--- src/rtl/tdm_mux.sv ---
// tdm_mux: TDM multiplexer, manual channel select or round-robin scan into a registered output with backpressure.
// Define TDM_MUX_PARITY_EN to add the dout_par even-parity output.
module tdm_mux #(
  parameter int WIDTH    = 8,
  parameter int CHANNELS = 4,
  localparam int SEL_W   = $clog2(CHANNELS)
) (
  input  logic                      clk,
  input  logic                      rst_n,
  input  logic [CHANNELS*WIDTH-1:0] din,
  input  logic [CHANNELS-1:0]       in_valid,
  output logic [CHANNELS-1:0]       in_ack,
  input  logic [SEL_W-1:0]          sel,
  input  logic                      mode,
  input  logic                      out_ready,
  output logic [WIDTH-1:0]          dout,
  output logic [SEL_W-1:0]          dout_ch,
`ifdef TDM_MUX_PARITY_EN
  output logic                      dout_par,
`endif
  output logic                      dout_valid
);
  logic [WIDTH-1:0] dout_q, dout_d;
  logic [SEL_W-1:0] ch_q, ch_d, ptr_q, ptr_d, win;
  logic             valid_q, valid_d, hit, load;
  assign load = !valid_q || out_ready;
  // Descending search so the channel closest to ptr wins the last assignment.
  always_comb begin
    hit = 1'b0;
    win = sel;
    if (mode) begin
      win = ptr_q;
      for (int i = CHANNELS - 1; i >= 0; i--) begin
        if (in_valid[ptr_q + SEL_W'(i)]) begin
          hit = 1'b1;
          win = ptr_q + SEL_W'(i);
        end
      end
    end else begin
      hit = in_valid[sel];
    end
  end
  assign in_ack  = (rst_n && load && hit) ? (CHANNELS'(1) << win) : '0;
  assign dout_d  = (load && hit) ? din[win*WIDTH +: WIDTH] : dout_q;
  assign ch_d    = (load && hit) ? win : ch_q;
  assign valid_d = load ? hit : valid_q;
  assign ptr_d   = !load ? ptr_q : !mode ? '0 : hit ? win + SEL_W'(1) : ptr_q;
  always_ff @(posedge clk or negedge rst_n) begin
    if (!rst_n) begin
      dout_q  <= '0;
      ch_q    <= '0;
      valid_q <= 1'b0;
      ptr_q   <= '0;
    end else begin
      dout_q  <= dout_d;
      ch_q    <= ch_d;
      valid_q <= valid_d;
      ptr_q   <= ptr_d;
    end
  end
`ifdef TDM_MUX_PARITY_EN
  logic par_q;
  always_ff @(posedge clk or negedge rst_n) begin
    if (!rst_n) par_q <= 1'b0;
    else if (load && hit) par_q <= ^din[win*WIDTH +: WIDTH];
  end
  assign dout_par = par_q;
`endif
  assign dout       = dout_q;
  assign dout_ch    = ch_q;
  assign dout_valid = valid_q;
endmodule
--- config.mk ---
export PLATFORM = ihp-sg13g2
export DESIGN_NAME = tdm_mux
export DESIGN_NICKNAME = d
export VERILOG_FILES = /design/src/rtl/tdm_mux.sv
export SDC_FILE = /design/constraint.sdc
export NUM_CORES = 1
export LEC_CHECK = 0
export ABC_AREA = 1
export BUFFER_PORTS_ARGS = -buffer_cell sg13g2_buf_2
export CAP_MARGIN = 20
export CORE_UTILIZATION = 44
export CTS_CLUSTER_DIAMETER = 40
export DETAILED_ROUTE_END_ITERATION = 10
export GPL_TIMING_DRIVEN = 0
export PLACE_DENSITY = 0.86
export SETUP_SLACK_MARGIN = 0.4
export SLEW_MARGIN = 20
export SYNTH_ARGS = -nofsm -noshare
export SYNTH_HDL_FRONTEND = slang
export SYNTH_SLANG_ARGS = --single-unit
export TNS_END_PERCENT = 100
--- constraint.sdc ---
create_clock -name clk -period 1.3 [get_ports clk]
set_input_delay 0.13 -clock clk [delete_from_list [all_inputs] [get_ports clk]]
set_output_delay 0.13 -clock clk [all_outputs]
set_load 0.02 [all_outputs]
[Yosys cells after proc, flatten, opt, wreduce, memory -nomap -nowiden]
Index checks and enable logic that the tools add are counted.
Operators by class
  shifts and indexed selects: 2
  magnitude comparators: 5
  eq/ne operators: 1
  reductions and logical operators: 6
  $add $sub $neg: 4
  muxes and demuxes: 23
Operators with widths (number)
  32-bit by 6-bit variable part select with 8-bit output: 1
  2-bit by 3-bit < comparator with 1-bit output, second input constant: 5
  2-bit 2-to-1 mux: 7
  1-bit binary-select mux with 2-bit select: 5
  1-bit 2-to-1 mux: 10
  2-bit by 1-bit adder with 2-bit output, second input constant: 2
  2-bit adder, second input constant: 2
  4-bit 2-to-1 mux: 1
  1-bit by 2-bit left shift with 4-bit output, first input constant: 1
  1-bit logical AND: 3
  2-bit by 1-bit inequality test with 1-bit output, second input constant: 1
  2-bit AND reduction: 1
  1-bit logical NOT: 1
  1-bit logical OR: 1
Storage, ports and cells
  logic and storage cells: 45
  flip-flop bits (word level): 13
  bits of input ports: 42
  output and inout port bits: 15

[Logic depth before layout (Yosys ltp)]
Gate-level depths: netlist (run 1).
  depth in word-level cells: 11
  depth in mapped cells: 17
  gate-level depth less buffers: 16

[Least setup slack after synthesis (run 1)]
Ideal clock, no wire load.
  path type: register -> output
  from: reg ptr_q[0]
  to: out in_ack[3]
  arrival: 1.309 ns
  required time: 1.170 ns
  slack: -0.139 ns
  cell stages (with the launch flop): 15
  cells stage by stage: dfrbpq_1 buf_8 inv_8 nor2_1 nor2_1 nor2_1 nand2_2 nand2_2 nand2_2 nand3_1 buf_4 nand2_2 nor2_2 inv_1 nor3_1
Between the ends
  longest elaborated chain between the ends: 10
  elaborated cells between the ends (all ways): 24
Ends and longest elaborated chain
  from (decl): line 24  | logic [SEL_W-1:0] ch_q, ch_d, ptr_q, ptr_d, win;
  from (signal assigned): line 58  | ptr_q <= ptr_d;
  2-bit adder: line 34, 36
  1-bit binary-select mux with 2-bit select: line 34  | if (in_valid[ptr_q + SEL_W'(i)]) begin
  1-bit 2-to-1 mux (implied by the code): line 34
  2-bit 2-to-1 mux / 1-bit 2-to-1 mux (equally long branches) (4 in series): line 34
  2-bit 2-to-1 mux / 1-bit 2-to-1 mux (equally long branches): line 31  | if (mode) begin
  1-bit by 2-bit left shift with 4-bit output / 1-bit logical AND (equally long branches): line 43  | assign in_ack = (rst_n && load && hit) ? (CHANNELS'(1) << win) : '0;
  4-bit 2-to-1 mux *: line 43
  to (decl): line 12  | output logic [CHANNELS-1:0] in_ack,
Mark *: on every way between the ends. The rest lies on a longest branch, timed or not. The select of a mux whose other input is x is not followed.

[Worst setup path in the final report (run 1)]
Same ends and word-level chain as after synthesis.

==> impl_metrics.env, run 1 <==
export IMPL_status="finished with violations"
export IMPL_violations="setup timing"
export IMPL_final_util_pct=79.4
export IMPL_yosys_area_top_type_share_pct=31.7
export IMPL_area_growth_pct=70.6
export IMPL_finalHoldViolCount=0
export IMPL_ant_nets=0
export IMPL_synth_cell_area_sq_um=2010
export IMPL_io_buffers=56
export IMPL_finalSetupViolCount=16
export IMPL_wl_mm=6.82
export IMPL_initial_core_util_pct=46.5
export IMPL_layout_common_cells="buf_2, nand2_2, nand3_1, nor2b_1, buf_1"
export IMPL_io_pins=57
export IMPL_slew_headroom_pct=91.0
export IMPL_synth_seq_cells=13
export IMPL_hp_start="mode"
export IMPL_startpoint="ptr_q[0]"
export IMPL_drv_fanout=0
export IMPL_crit_path_frequent_cell="nand2_2"
export IMPL_cts_num_sinks=13
export IMPL_vias_per_cell=5.85
export IMPL_synthCells=169
export IMPL_crit_chain="buf_8, buf_16, xnor2_1, nand2_2, nand2_2, nand2_2, nand2_2, nand2_2, nand3_1, buf_4, nand2_2, nor2_2, buf_8, inv_4, nor3_2, buf_2"
export IMPL_clk_path_buf_depth=2
export IMPL_fmax_mhz=554
export IMPL_cts_tree="done"
export IMPL_detail_route_iter0_violations=142
export IMPL_dr_pass1_iters=4
export IMPL_yosysWarnings=1
export IMPL_powerDensity_nw_per_um2=981
export IMPL_rsz0062_at_grt="yes"
export IMPL_dp_slack_ps=-637
export IMPL_skew_ps=14.4
export IMPL_n_antenna_cell=0
export IMPL_grt_max_degree=9
export IMPL_worst_slew_pin_slew_ps=225
export IMPL_fp_dieH_um=103
export IMPL_fill_cells=165
export IMPL_worstPathRequired_ps=1170
export IMPL_mostFrequentLayoutCell="buf_2"
export IMPL_grt_overflow=0
export IMPL_tap_cells=0
export IMPL_drc_errors=0
export IMPL_synthFlopType="dfrbpq_1"
export IMPL_max_cap_violations=0
export IMPL_min_period_ps=1800
export IMPL_final_max_slew_viol_count=0
export IMPL_place_gp_congestion=0.547
export IMPL_grt_total_usage_pct=7.64
export IMPL_htreeDepth=1
export IMPL_slowest_stage="dfrbpq_1"
export IMPL_finalSetupTns_ps=-6240
export IMPL_wl_per_cell_um=25.1
export IMPL_clk_latency_ps=180
export IMPL_crit_path_start_kind="flop"
export IMPL_grt_pass1_vias=1422
export IMPL_min_path_type="input port to flop"
export IMPL_r2r_start="ptr_q[0]"
export IMPL_cts_root_buf="buf_2"
export IMPL_crit_type="flop to output port"
export IMPL_die_area_sq_um=10500
export IMPL_core_area_sq_um=4320
export IMPL_min_period_over_period_pct=139
export IMPL_whs_ps=172
export IMPL_critPathMaxStageDelay_ps=220
export IMPL_ir_drop_mv=12.9
export IMPL_setup_slack_ps=-503
export IMPL_cts_buffers=3
export IMPL_total_power_uw=3360
export IMPL_critPathMaxFanout=8
export IMPL_worst_ep_arrival_time_ps=1670
export IMPL_synthDistinctLibCells=22
export IMPL_rows=17
export IMPL_synth_top_cell_by_area="dfrbpq_1"
export IMPL_end_kind="output port"
export IMPL_die_w_um=103
export IMPL_power_leakage_uw=0.0957
export IMPL_antenna_found_initial=0
export IMPL_synth_area_top_cells="dfrbpq_1, nand2_1, nand3_1"
export IMPL_hpwl_mm=4.46
export IMPL_vias=1590
export IMPL_clkTransAtPathRegs_ps=80
export IMPL_synth_yosys_seq_area_share_pct=31.7
export IMPL_drive_above_1_share_pct=50.7
export IMPL_synth_avg_cell_area_sq_um=11.9
export IMPL_nNetsFinal=315
export IMPL_syn_nets=211
export IMPL_grt_pass1_wl_mm=9.04
-- metrics by stage --
step	instances	cell area [sq um]
floorplan	169	2070
global placement	225	2580
detailed placement	234	2650
CTS	259	3010
global route	272	3430
finish	272	3430
-- routing by layer --
metal	wire, um	GRT usage, %	share of wire (%)	vias to the layer above
Metal5	0	0	0	-
Metal4	560	0.418	8.2	0
Metal3	2650	11.0	39	82
Metal2	3610	20.5	53	737
Metal1	-	-	-	771
-- registers in the layout, indices dropped and copies added, names as in the netlist --
name	count
dout	8
dout_ch	2
dout_valid	1
ptr_q	2
-- synth_stat cells (2+ instances only) --
| master | instances |
|---|---|
| nand2b_1 | 11 |
| dfrbpq_1 | 13 |
| nor2_1 | 13 |
| nand2_2 | 7 |
| nor3_1 | 5 |
| a21oi_1 | 8 |
| inv_1 | 7 |
| buf_4 | 2 |
| o21ai_1 | 4 |
| nand2_1 | 37 |
| buf_1 | 4 |
| nand3_1 | 22 |
| nand4_1 | 7 |
| nor2b_1 | 21 |
-- cell type report --
type | count | area, sq um | area share, %
Inverter | 8 | 63.5 | 1.85
Timing Repair Buffer | 99 | 1140 | 33.4
Buffer | 7 | 154 | 4.50
Sequential cell | 13 | 637 | 18.6
Multi-Input combinational cell | 141 | 1400 | 40.8
Clock inverter | 1 | 5.44 | 0.159
Clock buffer | 3 | 27.2 | 0.794
-- worst max-delay path: cells and delay by family (launching register included) --
kind	cells	cell delay, ps
buf+inv	6	500
flops	1	220
simple gates	9	610
xor+xnor	1	150
-- logic make-up (layout without fill, tap and decap cells) --
group           Yosys count  in the layout  synth area share (%)
flops                    13             13                  31.7
buf+inv                  15            118                  6.87
simple gates            126            126                  54.0
xor+xnor                  2              2                  1.45
compound gates           13             13                  5.96
-- path summary, 6_finish.rpt --
check / end / slack [ps] / cells past startpoint
min reg2reg: dout_ch[0] / 310 / 2
max: in_ack[3] / -500 / 16
max reg2reg: dout[6] / -490 / 21
min in group asynchronous: dout[3] / 330 / 2
min: ptr_q[1] / 170 / 3
max in group asynchronous: ptr_q[1] / 670 / 3
-- timing repair --
| action | CTS | global route |
|---|---|---|
| setup endpoints to repair | 17 | 17 |
| pin swaps | 7 | 22 |
| resized for setup | 32 | 51 |
| setup buffers | 21 | 13 |
| hold buffers | 0 | 0 |
| endpoints found under the hold margin | 0 | 0 |
-- where the power goes --
group	total [uW]	internal (uW)	switching, uW
registers	864	791	72.9
clock network	134	48.8	85.1
logic	2360	1250	1120
Note: power is estimated with default switching activity, not from simulation.
==> run 2: changes to the inputs <==
--- a/config.mk
+++ b/config.mk
@@ -5,15 +5,14 @@
 export SDC_FILE = /design/constraint.sdc
 export NUM_CORES = 1
 export LEC_CHECK = 0
-export ABC_AREA = 1
 export BUFFER_PORTS_ARGS = -buffer_cell sg13g2_buf_2
 export CAP_MARGIN = 20
-export CORE_UTILIZATION = 44
+export CORE_UTILIZATION = 42
 export CTS_CLUSTER_DIAMETER = 40
 export DETAILED_ROUTE_END_ITERATION = 10
 export GPL_TIMING_DRIVEN = 0
-export PLACE_DENSITY = 0.86
-export SETUP_SLACK_MARGIN = 0.4
+export PLACE_DENSITY = 0.85
+export SETUP_SLACK_MARGIN = 0.3
 export SLEW_MARGIN = 20
 export SYNTH_ARGS = -nofsm -noshare
 export SYNTH_HDL_FRONTEND = slang
==> run 2 against run 1 <==
  * The run still ends with setup timing unresolved
  * Combinational power decreased by 58%
  * Final cell count decreased by 26%
  * Core utilization decreased by 0.50 points
  * Worst hold slack got worse by 26 ps
  * Synthesized cell count decreased by 45%
  * Critical path type is now flop to flop
  * Critical endpoint is now ptr_q[1]
==> impl_metrics.env, run 2 <==
export IMPL_r2r_slack_ps=-440
export IMPL_largest_register_ffs=8
export IMPL_synth_comb_area_leader="multiplexers"
export IMPL_clk_latency_ps=170
export IMPL_yosysWarnings=1
export IMPL_worst_slew_pin_slew_ps=221
export IMPL_synth_seq_cells=13
export IMPL_synth_cell_area_sq_um=1750
export IMPL_io_pins=57
export IMPL_dr_pass1_iters=4
export IMPL_powerDensity_nw_per_um2=607
export IMPL_fmax_mhz=576
export IMPL_place_gp_congestion=0.477
export IMPL_vias=1137
export IMPL_core_area_sq_um=3890
export IMPL_yosys_area_top_type_share_pct=36.3
export IMPL_cts_buffers=3
export IMPL_finalHoldViolCount=0
export IMPL_setup_slack_ps=-437
export IMPL_synth_area_top_cells="dfrbpq_1, mux4_1, mux2_1"
export IMPL_finalNonFillerCells=200
export IMPL_max_cap_violations=0
export IMPL_grt_max_degree=9
export IMPL_rsz0062_at_grt="yes"
export IMPL_power_leakage_uw=0.0872
export IMPL_critPathMaxFanout=2
export IMPL_ant_nets=0
export IMPL_r2r_cells=21
export IMPL_min_path_type="input port to flop"
export IMPL_hold_buffers=0
export IMPL_die_w_um=99.6
export IMPL_total_power_uw=1860
export IMPL_fill_cells=154
export IMPL_clk_path_buf_depth=2
export IMPL_dp_slack_ps=-425
export IMPL_min_period_ps=1740
export IMPL_dpl_cell_area_sq_um=2310
export IMPL_initial_core_util_pct=45.1
export IMPL_clkTransAtPathRegs_ps=70
export IMPL_htreeDepth=1
export IMPL_area_growth_pct=74.9
export IMPL_tap_cells=0
export IMPL_yosysMostFrequentCell="dfrbpq_1"
export IMPL_layout_common_cells="buf_2, buf_1, buf_8, dfrbpq_1, mux4_1"
export IMPL_crit_type="flop to flop"
export IMPL_antenna_found_initial=0
export IMPL_crit_end="ptr_q[1]"
export IMPL_startpoint="ptr_q[1]"
export IMPL_rows=16
export IMPL_min_period_over_period_pct=134
export IMPL_grt_overflow=0
export IMPL_fin_area_sq_um=3070
export IMPL_synth_simple_area_share_pct=13.8
export IMPL_syn_nets=135
export IMPL_cts_tree="done"
export IMPL_mostFrequentLayoutCell="buf_2"
export IMPL_regToRegEndpoint="ptr_q[1]"
export IMPL_drive_above_1_share_pct=49.0
export IMPL_synthMuxAreaShare_pct=27.8
export IMPL_cts_root_buf="buf_2"
export IMPL_nNetsFinal=243
export IMPL_synthDistinctLibCells=24
export IMPL_placed_cells=154
export IMPL_yosys_area_share_xor_xnor_pct=0.827
export IMPL_end_kind="flop"
export IMPL_detail_route_iter0_violations=85
export IMPL_r2r_start="ptr_q[1]"
export IMPL_drv_fanout=0
export IMPL_grt_pass1_vias=1143
export IMPL_die_area_sq_um=9930
export IMPL_synth_compound_area_share_pct=11.8
export IMPL_drc_errors=0
export IMPL_wl_per_cell_um=28.8
export IMPL_cts_num_sinks=13
export IMPL_synth_avg_cell_area_sq_um=18.9
export IMPL_grt_total_usage_pct=7.32
export IMPL_synth_yosys_seq_area_share_pct=36.3
export IMPL_crit_path_start_kind="flop"
export IMPL_finalSetupViolCount=13
export IMPL_skew_ps=1.47
export IMPL_ir_drop_mv=4.49
export IMPL_violations="setup timing"
export IMPL_hpwl_mm=3.68
export IMPL_synthCells=93
export IMPL_fp_dieH_um=99.6
export IMPL_io_buffers=54
export IMPL_status="finished with violations"
export IMPL_synth_top_cell_by_area="dfrbpq_1"
export IMPL_vias_per_cell=5.69
export IMPL_final_max_slew_viol_count=0
export IMPL_n_antenna_cell=0
export IMPL_wl_mm=5.76
export IMPL_grt_pass1_wl_mm=7.85
export IMPL_worst_ep_arrival_time_ps=1780
export IMPL_worstPathRequired_ps=1340
export IMPL_synth_common_cells="dfrbpq_1, mux4_1, inv_1, mux2_1, o21ai_1"
export IMPL_synthFlopType="dfrbpq_1"
export IMPL_slew_headroom_pct=91.2
==> run 2: cell types whose count changed in the layout (fill, tap and decap cells not counted), moves of 5 or more <==
cell and delta:
nand2_2 -31, mux2_1 +8, nor2_1 -6, nor2b_1 -19, mux4_1 +9, nand4_1 -7, nand3_1 -20, nor3_2 -5
buf_1 +9, nand2b_1 -7, buf_2 -6, nand2_1 -7
==> run 2: routing by layer <==
| metal | track usage [%] | wire (um) |
|---|---|---|
| Metal3 | 10.2 | 2390 |
| Metal5 | 0 | 0 |
| Metal2 | 20.4 | 3050 |
| Metal4 | 0.0501 | 322 |
==> run 2: metrics by stage <==
step / util (%) / setup TNS, ps / hold WS [ps]
global placement: 58.1 / -66.8 / 274
detailed placement: 59.4 / -4060 / 279
global route: 78.9 / -3890 / 155
finish: 78.9 / -2890 / 147
CTS: 71.9 / -2270 / 151
floorplan: - / 0 / 227
==> run 2: cell type report <==
cell class	count	area [sq um]	area share, %
plain buffers	7	132	4.32
multi-input cells	65	987	32.2
clock buffers	3	27.2	0.887
clock inverters	1	5.44	0.177
inverters	8	45.4	1.48
flip-flops and latches	13	640	20.9
repair buffers	103	1230	40.1
==> run 2: worst max-delay path, stage by stage, from the launching register on <==
cell	delay [ps]
dfrbpq_2	220
buf_8	80
buf_8	60
buf_1	60
buf_1	60
buf_1	60
buf_1	60
buf_1	60
buf_1	70
buf_1	70
buf_1	70
buf_1	70
buf_1	60
buf_1	60
buf_2	70
buf_2	70
buf_2	70
buf_2	60
buf_2	60
buf_1	60
inv_1	30
o21ai_1	100
==> run 2: worst min path at each step <==
stage | startpoint | endpoint | slack, ps | depth (start not counted)
floorplan | rst_n | dout[0] | 230 | 0
global placement | dout_ch[1] | dout_ch[1] | 270 | 2
detailed placement | dout_ch[1] | dout_ch[1] | 280 | 2
CTS | out_ready | dout_valid | 150 | 4
global route | out_ready | dout_valid | 150 | 4
finish | out_ready | dout_valid | 150 | 4
==> run 2: cells by family after synthesis <==
kind of cell | Yosys count
compound gates | 20
xor+xnor | 1
buf+inv | 15
flops | 13
mux | 17
simple gates | 27
==> run 2: where the power goes <==
group | total (uW) | internal, uW | switching, uW
Sequential | 742 | 695 | 47.2
Combinational | 989 | 612 | 378
Clock | 132 | 48.8 | 82.9
==> run 2: what timing repair did <==
action | in CTS | in global routing
setup buffers | 36 | 6
resized for setup | 22 | 31
cloned | 0 | 0
pin swaps | 9 | 12
setup endpoints to repair | 16 | 17
